[src/rtl/fp_addsub_arbiter.sv]
// Round-robin front end sharing one multi-cycle FP add/sub core between two requesters.
// Optional FP_EXC_BYPASS_EN answers NaN and inf-inf operations without using the core.
module fp_addsub_arbiter #(
    parameter int WIDTH     = 32,
    parameter int EXP_BITS  = 8,
    parameter int MANT_BITS = 23,
    parameter int TIMEOUT   = 16
) (
    input  logic             clk,
    input  logic             rst,
    input  logic             req0_valid,
    output logic             req0_ready,
    input  logic [WIDTH-1:0] req0_a,
    input  logic [WIDTH-1:0] req0_b,
    input  logic             req0_op,
    input  logic             req1_valid,
    output logic             req1_ready,
    input  logic [WIDTH-1:0] req1_a,
    input  logic [WIDTH-1:0] req1_b,
    input  logic             req1_op,
    output logic             rsp0_valid,
    input  logic             rsp0_ready,
    output logic [WIDTH-1:0] rsp0_result,
    output logic             rsp0_invalid,
    output logic             rsp0_timeout,
    output logic             rsp1_valid,
    input  logic             rsp1_ready,
    output logic [WIDTH-1:0] rsp1_result,
    output logic             rsp1_invalid,
    output logic             rsp1_timeout,
    output logic             core_start,
    output logic [WIDTH-1:0] core_a,
    output logic [WIDTH-1:0] core_b,
    output logic             core_op,
    input  logic             core_done,
    input  logic [WIDTH-1:0] core_result,
    input  logic             core_invalid
);
    localparam int CW = (TIMEOUT > 1) ? $clog2(TIMEOUT) : 1;
    localparam logic [WIDTH-1:0] QNAN =
        {1'b0, {EXP_BITS{1'b1}}, 1'b1, {(MANT_BITS-1){1'b0}}};

    typedef enum logic [1:0] {
        S_IDLE,
        S_ISSUE,
        S_WAIT,
        S_RESP
    } state_t;

    state_t           r_state;
    state_t           w_next;
    logic             r_last;
    logic             r_gnt;
    logic [WIDTH-1:0] r_a;
    logic [WIDTH-1:0] r_b;
    logic             r_op;
    logic [WIDTH-1:0] r_res;
    logic             r_inv;
    logic             r_to;
    logic [CW-1:0]    r_cnt;

    logic             w_gnt1;
    logic             w_acc;
    logic             w_expire;
    logic             w_bypass;
    logic [WIDTH-1:0] w_sel_a;
    logic [WIDTH-1:0] w_sel_b;
    logic             w_sel_op;

    // req1 wins only when alone or when req0 was served last
    assign w_gnt1   = req1_valid & (~req0_valid | ~r_last);
    assign w_acc    = (r_state == S_IDLE) & ~rst & (req0_valid | req1_valid);
    assign w_expire = (r_cnt == CW'(TIMEOUT - 1));
    assign w_sel_a  = w_gnt1 ? req1_a  : req0_a;
    assign w_sel_b  = w_gnt1 ? req1_b  : req0_b;
    assign w_sel_op = w_gnt1 ? req1_op : req0_op;

`ifdef FP_EXC_BYPASS_EN
    function automatic logic f_nan(input logic [WIDTH-1:0] x);
        return (&x[WIDTH-2:MANT_BITS]) & (|x[MANT_BITS-1:0]);
    endfunction

    function automatic logic f_inf(input logic [WIDTH-1:0] x);
        return (&x[WIDTH-2:MANT_BITS]) & ~(|x[MANT_BITS-1:0]);
    endfunction

    logic w_eff_sub;
    assign w_eff_sub = w_sel_a[WIDTH-1] ^ w_sel_b[WIDTH-1] ^ ~w_sel_op;
    assign w_bypass  = f_nan(w_sel_a) | f_nan(w_sel_b)
                     | (f_inf(w_sel_a) & f_inf(w_sel_b) & w_eff_sub);
`else
    assign w_bypass = 1'b0;
`endif

    always_comb begin
        w_next     = r_state;
        req0_ready = 1'b0;
        req1_ready = 1'b0;
        core_start = 1'b0;
        rsp0_valid = 1'b0;
        rsp1_valid = 1'b0;
        unique case (r_state)
            S_IDLE: begin
                req0_ready = ~rst & req0_valid & ~w_gnt1;
                req1_ready = ~rst & w_gnt1;
                if (w_acc) w_next = w_bypass ? S_RESP : S_ISSUE;
            end
            S_ISSUE: begin
                core_start = 1'b1;
                w_next     = S_WAIT;
            end
            S_WAIT: begin
                if (core_done || w_expire) w_next = S_RESP;
            end
            S_RESP: begin
                rsp0_valid = ~r_gnt;
                rsp1_valid = r_gnt;
                if (r_gnt ? rsp1_ready : rsp0_ready) w_next = S_IDLE;
            end
            default: w_next = S_IDLE;
        endcase
    end

    always_ff @(posedge clk) begin
        if (rst) begin
            r_state <= S_IDLE;
            r_last  <= 1'b1;
            r_gnt   <= 1'b0;
            r_a     <= '0;
            r_b     <= '0;
            r_op    <= 1'b0;
            r_res   <= '0;
            r_inv   <= 1'b0;
            r_to    <= 1'b0;
            r_cnt   <= '0;
        end else begin
            r_state <= w_next;
            unique case (r_state)
                S_IDLE: begin
                    if (w_acc) begin
                        r_a    <= w_sel_a;
                        r_b    <= w_sel_b;
                        r_op   <= w_sel_op;
                        r_gnt  <= w_gnt1;
                        r_last <= w_gnt1;
                        if (w_bypass) begin
                            r_res <= QNAN;
                            r_inv <= 1'b1;
                            r_to  <= 1'b0;
                        end
                    end
                end
                S_ISSUE: r_cnt <= '0;
                S_WAIT: begin
                    // a done on the expiry cycle still returns the core result
                    if (core_done) begin
                        r_res <= core_result;
                        r_inv <= core_invalid;
                        r_to  <= 1'b0;
                    end else if (w_expire) begin
                        r_res <= QNAN;
                        r_inv <= 1'b1;
                        r_to  <= 1'b1;
                    end else begin
                        r_cnt <= r_cnt + 1'b1;
                    end
                end
                default: ;
            endcase
        end
    end

    assign core_a       = r_a;
    assign core_b       = r_b;
    assign core_op      = r_op;
    assign rsp0_result  = r_res;
    assign rsp0_invalid = r_inv;
    assign rsp0_timeout = r_to;
    assign rsp1_result  = r_res;
    assign rsp1_invalid = r_inv;
    assign rsp1_timeout = r_to;
endmodule

[config.mk]
export PLATFORM = asap7
export DESIGN_NAME = fp_addsub_arbiter
export DESIGN_NICKNAME = d
export VERILOG_FILES = /design/src/rtl/fp_addsub_arbiter.sv
export SDC_FILE = /design/constraint.sdc
export NUM_CORES = 1
export LEC_CHECK = 0
export ABC_AREA = 1
export BUFFER_PORTS_ARGS = -buffer_cell BUFx2_ASAP7_75t_R
export CAP_MARGIN = 5
export CORE_MARGIN = 1
export CORE_UTILIZATION = 49
export CORNER = BC
export DETAILED_ROUTE_END_ITERATION = 10
export GPL_ROUTABILITY_DRIVEN = 1
export PLACE_DENSITY = 0.83
export SYNTH_ARGS = -nofsm -noshare
export SYNTH_HDL_FRONTEND = slang
export SYNTH_SLANG_ARGS = --single-unit
[constraint.sdc]
# times in ps, capacitances in fF
create_clock -name clk -period 220 [get_ports clk]
set_input_delay 22 -clock clk [delete_from_list [all_inputs] [get_ports clk]]
set_output_delay 22 -clock clk [all_outputs]
set_load 3 [all_outputs]
## Yosys cells after proc, flatten, opt, wreduce, memory -nomap -nowiden

Cells that the tools add are included.

| word-level totals | value |
|---|---|
| register bits | 107 |
| input port bits | 170 |
| word-level logic and storage cells | 62 |
| output and inout bits | 138 |

| cells by class | value |
|---|---|
| $add $sub $neg | 1 |
| bitwise logic cells | 13 |
| reductions and logical operators | 8 |
| multiplexer cells | 21 |
| equality and inequality tests | 9 |

Operators with widths:

| kind | number |
|---|---|
| $mux W32 | 4 |
| $mux W1 | 10 |
| $ne A2 B2 Y1 const B | 5 |
| $mux W4 | 2 |
| $pmux W2 S4 | 1 |
| $pmux W4 S2 | 1 |
| $and A1 B1 Y1 | 6 |
| $mux W2 | 3 |
| $reduce_and A3 Y1 | 2 |
| $not A1 Y1 | 5 |
| $add A4 B1 Y4 const B | 1 |
| $eq A2 B2 Y1 const B | 2 |
| $eq A4 B4 Y1 const B | 1 |
| $reduce_and A2 Y1 | 2 |
| $reduce_bool A2 Y1 | 2 |
| $eq A2 B1 Y1 const B | 1 |
| $logic_not A2 Y1 | 1 |
| $or A1 B1 Y1 | 2 |
| $logic_or A1 B1 Y1 | 1 |

## Depth between registers and ports, before layout

Gate-level depths: netlist (run 1).

| logic depth | value |
|---|---|
| word-level depth | 6 |
| gate-level depth with buffers | 9 |
| gate-level depth less buffers | 6 |

## Worst setup path before layout (run 1)

No wires, ideal clock.

| timing | value |
|---|---|
| kind | reg-to-reg |
| start point | reg r_state[1] |
| end point | reg r_b[0], in the netlist core_b[0] |
| path buffers | 2 |
| arrival time | 166.7 ps |
| clock period less this slack | 181.8 ps |
| required time | 205.0 ps |
| library setup time | 15.0 ps |
| stages on the path, launching flop included | 8 |
| slack | 38.2 ps |
| cells stage by stage | DFFHQNx1 NAND2x2 NOR2x2 NAND2x2 BUFx3 BUFx3 AO21x1 OA21x2 |

| between the ends | value |
|---|---|
| longest elaborated chain between the ends | 4 |

Ends and longest elaborated chain:

| what | line | text |
|---|---|---|
| from (decl) | 50 | `state_t r_state;` |
| from (signal assigned) | 137 | `r_state <= w_next;` |
| $logic_not A2 Y1 (*) | 72, 138 |  |
| $and A1 B1 Y1 (2 in series) | 72 | `assign w_acc = (r_state == S_IDLE) & ~rst & (req0_valid \| req1_valid);` |
| $reduce_and A2 Y1 (no line) (*) | - |  |
| to (signal assigned) | 142 | `r_b <= w_sel_b;` |
| to (decl) | 55 | `logic [WIDTH-1:0] r_b;` |

Every way passes the cells marked *; elsewhere a longest branch is shown, timed or not.
A chain may end at the register's enable or synchronous reset.

## Worst setup path in the final report (run 1)

| timing | value |
|---|---|
| start point | reg r_state[0] |
| end point | reg r_b[4], in the netlist core_b[4] |

Same word-level chain as after synthesis.

==> summary.txt, run 1 <==
Finish
  – Post-layout instance area: 118.4 sq um
  – Fraction of final layout cells sized beyond drive strength 1: 53.33%
  – Layout Nets: 1322
  – N_diodes: 0
  – Util after Layout: 72.30%
  – Fin cells: 1251
  – Area grow syn2layout: 44.34%

Placed design
  – DP HPWL: 1530 um
  – Inst Count DP: 1037
  – Cell Area, Placed: 102.0 sq um
  – Final GP Congestion: 0.5702
  – PortBufs: 307

Worst setup path
  – CP max-delay cell: DFFHQNx1
  – Crit-path max FO: 51
  – Crit start category: register
  – CP arrival: 250 ps
  – FF-to-FF End: core_b[4]$_SDFFE_PP0P_
  – Cell family with most CP delay: flip-flops
  – CP Cell Sequence: NAND2x2, NOR2x2, NAND2x2, BUFx6f, AO21x1, OA21x2, BUFx2
  – Critical path's largest stage delay: 59 ps
  – Critical Path RT: 262 ps
  – R2R cell count: 7
  – Worst setup EP type: register
  – FF-to-FF Start: r_state[0]$_SDFFE_PP0P_
  – R2R setup slack: 13 ps
  – CP Class: reg2reg
  – Most used cell, CP: NAND2x2
  – Worst Path Buf+Inv: 2

Synth
  – Synth Warn #: 1
  – Share of the synthesized area in the top cell type: 38.03%
  – Yosys cell types: 21
  – Main synth FF type: DFFHQNx1
  – Sequential area share after synthesis: 38.03%
  – Largest area contributor in the synthesized netlist: DFFHQNx1
  – Synthesized instance count: 711
  – Synth Net Count: 881
  – Syn Area/Cell: 0.1154 sq um
  – Top-count cell post-synth: AO21x1
  – FFs w/ async S/R, synth: 0%
  – Mapped cell area: 82.04 sq um
  – Top post-synthesis cells by count: 137 x AO21x1, 111 x INVx1, 107 x DFFHQNx1
  – Top cells by area in the synthesized netlist: DFFHQNx1 38%, AO21x1 15%, OA21x2 8.1%
  – FF+latch count, synth: 107

Run
  – Max-cap violation count: 0

GRT
  – Largest net degree at the start of global routing: 66
  – Number of global-route vias before repair: 7528
  – First-pass GRT wire length: 3638 um
  – Remaining global-route overflow: 0
  – All-Layer GR Usage: 12.59%

Floorplanning
  – Initial Util: 50.09%
  – Core area: 163.8 sq um
  – Die Wd: 14.94 um
  – Row Count: 47
  – IO Count: 308
  – Die extent in y: 14.94 um
  – Die footprint: 223.2 sq um

Route
  – Initial drt markers: 184
  – DRT Pass-1 Iters: 5
  – DRT Wirelength: 2346 um
  – Post-DRT Antenna Nets: 0
  – Vias/cell: 6.398
  – Drt wl/cell: 1.875 um
  – DRC: 0
  – Via Count: 8004

Clock network
  – Worst skew pair latency: 49 ps
  – Setup Buffers After CTS: 0
  – Root Driver: BUFx4
  – H-tree depth: 3
  – CTS buffer count: 9
  – Clk sinks: 107
  – Clock slew at reported path FFs: 22 ps
  – CTS max path bufs: 2
  – CTS tree: done

STA
  – Relative slew slack: 56.67%
  – Final slew viol count: 0
  – Slew @ Worst Pin: 138.6 ps
  – Final setup viols: 0
  – RSZ-0062 raised after global routing: false
  – Post-Route Setup TNS: 0 ps
  – Final hold viol count: 0
  – Max Fclk: 4820 MHz
  – Worst Skew: 3.012 ps
  – Tcrit/Tclk final: 94.31%
  – Period minus WS final: 207.5 ps

Power and ir drop
  – Peak VDD IR: 0.006042 V
  – Leakage power: 70.85 nW
  – Pwr dens: 20770 nW/um^2

Worst hold path
  – Hold Crit Start: core_done
  – Worst hold stages: 4
  – HP Class: in2reg
  – Hold Path End: rsp0_timeout$_SDFFE_PP0P_

Status
  – Status: finished, final reports clean
where the power goes:
group | switching (W) | leakage, nW | internal, W
clock network | 0.000249 | 1.59 | 0.000208
logic | 0.000506 | 52.1 | 0.000537
registers | 0.0000430 | 17.2 | 0.000916
total | 0.000798 | 70.8 | 0.00166
worst max-delay path by stage:
stage	start	to	depth (start not counted)
after floorplan	r_state[1]$_SDFFE_PP0P_	core_b[0]$_SDFFE_PP0P_	7
after detailed placement	r_state[1]$_SDFFE_PP0P_	core_a[19]$_SDFFE_PP0P_	6
final	r_state[0]$_SDFFE_PP0P_	core_b[4]$_SDFFE_PP0P_	7
after global routing	r_state[0]$_SDFFE_PP0P_	core_b[3]$_SDFFE_PP0P_	7
after CTS	r_state[1]$_SDFFE_PP0P_	req1_ready	4
after global placement	r_state[1]$_SDFFE_PP0P_	core_a[16]$_SDFFE_PP0P_	6
final cells by class:
type,instances,area [sq um]
flip-flops and latches,107,31.22
multi-input cells,400,38.74
clock buffers,14,1.764
clock inverters,2,0.1750
fillers,744,45.36
inverters,113,4.986
repair buffers,521,38.80
well taps,94,2.741
through the flow:
step	hold WS [ps]	setup WS [ps]	power [W]
floorplan	24.75	38.23	0.001637
global placement	35.91	34.70	0.001864
detailed placement	36.22	32.69	0.001868
CTS	1.756	13.61	0.002452
global route	3.827	1.935	0.002526
finish	5.312	12.52	0.002459
state kept, by name (all words and copies together), names as in the netlist:
| register | flops |
|---|---|
| r_cnt | 4 |
| r_last | 1 |
| core_op | 1 |
| core_a | 32 |
| rsp0_timeout | 1 |
| rsp0_invalid | 1 |
| rsp0_result | 32 |
| core_b | 32 |
| r_state | 2 |
| r_gnt | 1 |
layer usage:
metal | share of wire, % | wire length (um) | vias up | global-route usage (%)
M3 | 45 | 1049 | 738 | 23.65
M5 | 6.2 | 145 | 2 | 5.369
M1 | - | - | 3162 | -
M4 | 18 | 417 | 155 | 7.476
M2 | 31 | 734 | 3947 | 25.49
M6 | 0 | 0 | 0 | 0
M7 | 0 | 0 | - | 0
cell usage in the layout, fill, tap and decap left out, drive strengths merged:
cell type	count
NAND3	3
DFFHQN	107
AOI21	39
AND2	4
AND3	68
OA21	65
OR2	2
INV	115
BUF	535
XOR2	1
NOR3	2
AO21	137
NAND2	37
NOR2	8
OAI21	34
cells by family (layout without fill, tap and decap cells):
family | Yosys count | count (layout) | synth area share (%)
AO/OA/AOI/OAI | 275 | 275 | 33.07
buffers and inverters | 204 | 650 | 14.75
XOR/XNOR | 1 | 1 | 0.1955
AND/OR/NAND/NOR | 124 | 124 | 13.95
flip-flops | 107 | 107 | 38.03
tightest hold or removal path: cells and delay by family:
family                 cells  cell delay, ps
AOI/OAI and AO/OA          2              20
buffers and inverters      2              25
what timing repair did:
| item | in CTS | in global routing |
|---|---|---|
| setup endpoints to repair | 0 | 10 |
| hold buffers | 198 | 0 |
| gates resized for setup | 0 | 1 |
| endpoints found under the hold margin | 100 | 0 |
Note: power is estimated with default switching activity, not from simulation.
==> run 2: changes to the inputs <==
Settings changed: CTS_BUF_LIST from default to BUFx16f_ASAP7_75t_R.
==> run 2 against run 1 <==
Against the previous run:
- first-iteration DRC count down 6.0%
- wire length down 11%
- die area unchanged
- cell count down 13%
- global-route usage down 1.4 points
- flip-flop and latch count unchanged
==> summary.txt, run 2 (synthesized netlist as in run 1, its figures left out) <==
Status
  – Status: finished, final reports clean

Floorplanning
  – Die extent in y: 14.94 um
  – Core area: 163.8 sq um
  – Initial Util: 50.09%
  – IO Count: 308
  – Die Wd: 14.94 um
  – Row Count: 47
  – Die footprint: 223.2 sq um

Power and ir drop
  – Total power: 0.002535 W
  – Clk network pwr share: 26.5%
  – Psw: 0.0007958 W
  – Sw Share: 31.39%
  – Comb pwr share: 35.3%
  – Cell Int Power: 0.001739 W
  – Leakage power: 65.17 nW
  – Pwr dens: 23560 nW/um^2
  – Peak VDD IR: 0.006284 V
  – Flop pwr share: 38.2%

Placed design
  – Worst setup slack after placement: 32.69 ps
  – Final GP Congestion: 0.5702
  – Cell Area, Placed: 102.0 sq um
  – DP HPWL: 1530 um
  – PortBufs: 307

Clock network
  – Clk sinks: 107
  – Post-cts gate resize count: 0
  – Root Driver: BUFx16f
  – CTS buffer count: 9
  – H-tree depth: 3
  – CTS max path bufs: 2
  – CTS tree: done
  – Clock slew at reported path FFs: 10 ps
  – Worst skew pair latency: 38 ps
  – Setup Buffers After CTS: 0

GRT
  – Largest net degree at the start of global routing: 66
  – All-Layer GR Usage: 11.22%
  – First-pass GRT wire length: 3229 um
  – Number of global-route vias before repair: 6561
  – Remaining global-route overflow: 0

STA
  – Period minus WS final: 200.2 ps
  – Worst setup margin: 19.81 ps
  – Final setup viols: 0
  – RSZ-0062 raised after global routing: false
  – Final hold viol count: 0
  – Final slew viol count: 0
  – Relative slew slack: 53.86%
  – Max Fclk: 4995 MHz
  – Post-Route Setup TNS: 0 ps
  – Slew @ Worst Pin: 147.6 ps
  – Worst Skew: 2.749 ps
  – Tcrit/Tclk final: 90.99%

Route
  – Initial drt markers: 173
  – DRT Wirelength: 2088 um
  – DRC: 0
  – Post-DRT Antenna Nets: 0
  – Drt wl/cell: 1.926 um
  – Vias/cell: 6.468
  – DRT Pass-1 Iters: 4
  – Via Count: 7011

Worst setup path
  – CP max-delay cell: DFFHQNx1
  – CP Launch Point: r_state[1]$_SDFFE_PP0P_
  – FF-to-FF Start: r_state[1]$_SDFFE_PP0P_
  – Most used cell, CP: NAND2x2
  – Worst setup EP type: register
  – Crit start category: register
  – Crit-path max FO: 51
  – CP Class: reg2reg
  – Critical Path RT: 249 ps
  – CP Cell Sequence: NAND2x2, NOR2x2, NAND2x2, BUFx6f, AO21x1, OA21x2
  – Critical path's largest stage delay: 55 ps
  – CP arrival: 229 ps

Finish
  – Fraction of final layout cells sized beyond drive strength 1: 45.15%
  – Post-layout instance area: 107.6 sq um
  – Most frequent cells in the layout: 338 x BUFx2, 137 x AO21x1, 112 x INVx1, 107 x DFFHQNx1, 68 x AND3x1
  – Area grow syn2layout: 31.17%
  – N_diodes: 0
  – Layout Nets: 1155
  – Commonest non-fill, non-tap cell in the layout: BUFx2

Run
  – Max-cap violation count: 0

Worst hold path
  – HP Class: in2reg
  – Hold Crit Start: core_result[2]
## run 2: per-layer routing
layer	track usage (%)	routed length, um	up-vias
M3	18.97	848	581
M2	23.56	729	3459
M7	0	0	-
M5	5.497	146	0
M4	7.810	363	143
M1	-	-	2828
M6	0	0	0
## run 2: cell type report
type | instances | area [sq um]
inverter | 113 | 4.986
sequential | 107 | 31.20
tap | 94 | 2.741
clock buffer | 9 | 2.887
multi-input combinational | 400 | 38.74
timing repair buffer | 354 | 26.62
fill | 863 | 56.16
clock inverter | 7 | 0.4374
## run 2: power by group through the flow
stage / logic, W / registers, W / clock network, W
after CTS: 0.000896 / 0.000969 / 0.000678
after global routing: 0.000931 / 0.000972 / 0.000698
after global placement: 0.000877 / 0.000987 / 0
after detailed placement: 0.000880 / 0.000988 / 0
final: 0.000895 / 0.000967 / 0.000673
after floorplan: 0.000656 / 0.000981 / 0
## run 2: final timing paths
kind                                  to  slack (ps)  cells after the start
max reg2reg       core_b[2]$_SDFFE_PP0P_          20                      6
min reg2reg    rsp0_timeout$_SDFFE_PP0P_          36                      1
max               core_b[2]$_SDFFE_PP0P_          20                      6
min          rsp0_result[2]$_SDFFE_PP0P_           2                      3
## run 2: critical path: cells and delay by family, from the launching register on
kind,cells,cell delay [ps]
DFF,1,55
and+or+nand+nor,3,50
AOI/OAI and AO/OA,2,36
buffers and inverters,1,20
## run 2: stage by stage
stage / util, % / hold slack (ps) / std cells
floorplan: - / 24.75 / 711
global placement: 62.30 / 35.91 / 1037
detailed placement: 62.30 / 36.22 / 1037
CTS: 65.71 / 0.3435 / 1084
global route: 65.71 / 0.6324 / 1084
finish: 65.71 / 1.952 / 1084
## run 2: what timing repair did
item,in CTS,in global routing
endpoints found under the setup margin,0,0
hold buffers,31,0
endpoints found under the hold margin,31,0
==> run 3: changes to the inputs <==
Settings changed: CORE_ASPECT_RATIO from default to 0.9.
==> run 3 against run 2 <==
Against the previous run:
- sequential power barely moved
- combinational power rose by 0.9%
- fmax fell by 5.2%
- cell count barely moved
- wire length rose by 0.48%
- largest cell class unchanged
- flip-flop and latch count did not move
==> summary.txt, run 3 (synthesized netlist as in run 1, its figures left out) <==
GRT
  – Number of global-route vias before repair: 6653
  – Largest net degree at the start of global routing: 68
  – All-Layer GR Usage: 11.16%
  – First-pass GRT wire length: 3239 um
  – Remaining global-route overflow: 0

Worst setup path
  – CP Class: reg2reg
  – Worst setup EP type: register
  – Critical Path RT: 249 ps
  – FF-to-FF Start: r_last$_SDFFE_PP1P_
  – CP arrival: 240 ps
  – CP max-delay cell: AND3x1
  – R2R setup slack: 9 ps
  – FF-to-FF End: core_b[5]$_SDFFE_PP0P_
  – Critical path's largest stage delay: 38 ps
  – Crit start category: register
  – CP Launch Point: r_last$_SDFFE_PP1P_
  – Crit-path max FO: 65
  – CP Cell Sequence: INVx1, NAND2x1, BUFx3, AND3x1, OA21x2
  – R2R cell count: 5
  – End of the critical path: core_b[5]$_SDFFE_PP0P_

Clock network
  – Clock slew at reported path FFs: 10 ps
  – CTS buffer count: 9
  – Clk sinks: 107
  – Setup Buffers After CTS: 0
  – Root Driver: BUFx16f
  – Worst skew pair latency: 38 ps
  – CTS max path bufs: 2
  – CTS tree: done
  – H-tree depth: 3

STA
  – RSZ-0062 raised after global routing: false
  – Period minus WS final: 211.2 ps
  – Relative slew slack: 32.78%
  – WHS: 2.265 ps
  – Slew @ Worst Pin: 215.1 ps
  – Final setup viols: 0
  – Final hold viol count: 0
  – Worst Skew: 2.716 ps
  – Max Fclk: 4735 MHz
  – Tcrit/Tclk final: 96.00%
  – Post-Route Setup TNS: 0 ps
  – Final slew viol count: 0

Power and ir drop
  – Peak VDD IR: 0.007789 V
  – Leakage power: 65.89 nW
  – Pwr dens: 24380 nW/um^2
  – Total power: 0.002647 W

Route
  – Vias/cell: 6.497
  – Post-DRT Antenna Nets: 0
  – DRC: 0
  – Initial drt markers: 164
  – DRT Wirelength: 2098 um
  – Via Count: 7036
  – DRT Pass-1 Iters: 4
  – Drt wl/cell: 1.937 um

Worst hold path
  – HP Class: in2reg

Finish
  – Fraction of final layout cells sized beyond drive strength 1: 45.62%
  – Util after Layout: 65.68%
  – Most frequent cells in the layout: 339 x BUFx2, 137 x AO21x1, 109 x INVx1, 107 x DFFHQNx1, 68 x AND3x1
  – Commonest non-fill, non-tap cell in the layout: BUFx2
  – N_diodes: 0
  – Area grow syn2layout: 32.36%
  – Fill cells: 848
  – Layout Nets: 1158

Placed design
  – DP HPWL: 1563 um
  – Final GP Congestion: 0.5596
  – PortBufs: 307

Status
  – Status: finished, final reports clean

Floorplanning
  – Die extent in y: 14.28 um
  – IO Count: 308
  – Row Count: 45
  – Core area: 165.3 sq um
  – Die Wd: 15.64 um
  – Initial Util: 49.62%
  – Die footprint: 223.2 sq um

Run
  – Max-cap violation count: 0
[run 3: cell types whose count changed in the layout (fill, tap and decap cells not counted), sizes merged]
cell,previous run,this run
BUF,363,368
CKINVDC,0,2
INV,120,116
[run 3: critical path: cells and delay by family (launching register included)]
| family | cells | cell delay, ps |
|---|---|---|
| and+or+nand+nor | 2 | 49 |
| buffers and inverters | 2 | 40 |
| DFF | 1 | 35 |
| AOI/OAI and AO/OA | 1 | 16 |
[run 3: per-layer routing]
layer	vias up	global-route usage (%)	wire (um)
M7	-	0	0
M6	0	0	0
M5	0	4.908	135
M4	157	8.548	387
M3	584	19.67	881
M2	3461	22.29	694
M1	2834	-	-
[run 3: how the worst min path moves through the flow]
stage | start | to | depth (start not counted)
floorplan | core_invalid | rsp0_invalid$_SDFFE_PP0P_ | 2
finish | core_result[3] | rsp0_result[3]$_SDFFE_PP0P_ | 3
CTS | core_result[3] | rsp0_result[3]$_SDFFE_PP0P_ | 3
global placement | rsp0_result[29]$_SDFFE_PP0P_ | rsp0_result[29]$_SDFFE_PP0P_ | 1
global route | core_result[3] | rsp0_result[3]$_SDFFE_PP0P_ | 3
detailed placement | rsp0_result[22]$_SDFFE_PP0P_ | rsp0_result[22]$_SDFFE_PP0P_ | 1
[run 3: stage by stage]
| step | worst slack [ps] | std cells | cell area (sq um) |
|---|---|---|---|
| floorplan | 38.23 | 711 | 82.04 |
| global placement | 39.67 | 1035 | 101.9 |
| detailed placement | 39.55 | 1035 | 101.9 |
| CTS | 6.543 | 1083 | 108.6 |
| global route | 14.15 | 1083 | 108.6 |
| finish | 8.799 | 1083 | 108.6 |
[run 3: final cells by class]
cell class,count,area [sq um],share of cell area [%]
tap,90,2.624,2.417
sequential,107,31.20,28.73
clock buffer,11,3.528,3.249
multi-input combinational,400,38.74,35.67
inverter,113,5.001,4.605
timing repair buffer,357,26.64,24.53
clock inverter,5,0.8602,0.7922
[run 3: what timing repair did]
action / CTS / global route
endpoints found under the hold margin: 32 / 0
endpoints found under the setup margin: 0 / 1
hold buffers: 32 / 0
gates resized for setup: 0 / 1
[run 3: where the power goes]
| group | switching [W] | internal, W | total [W] |
|---|---|---|---|
| registers | 0.0000391 | 0.000925 | 0.000964 |
| logic | 0.000468 | 0.000435 | 0.000903 |
| clock network | 0.000312 | 0.000468 | 0.000780 |
| total | 0.000820 | 0.00183 | 0.00265 |
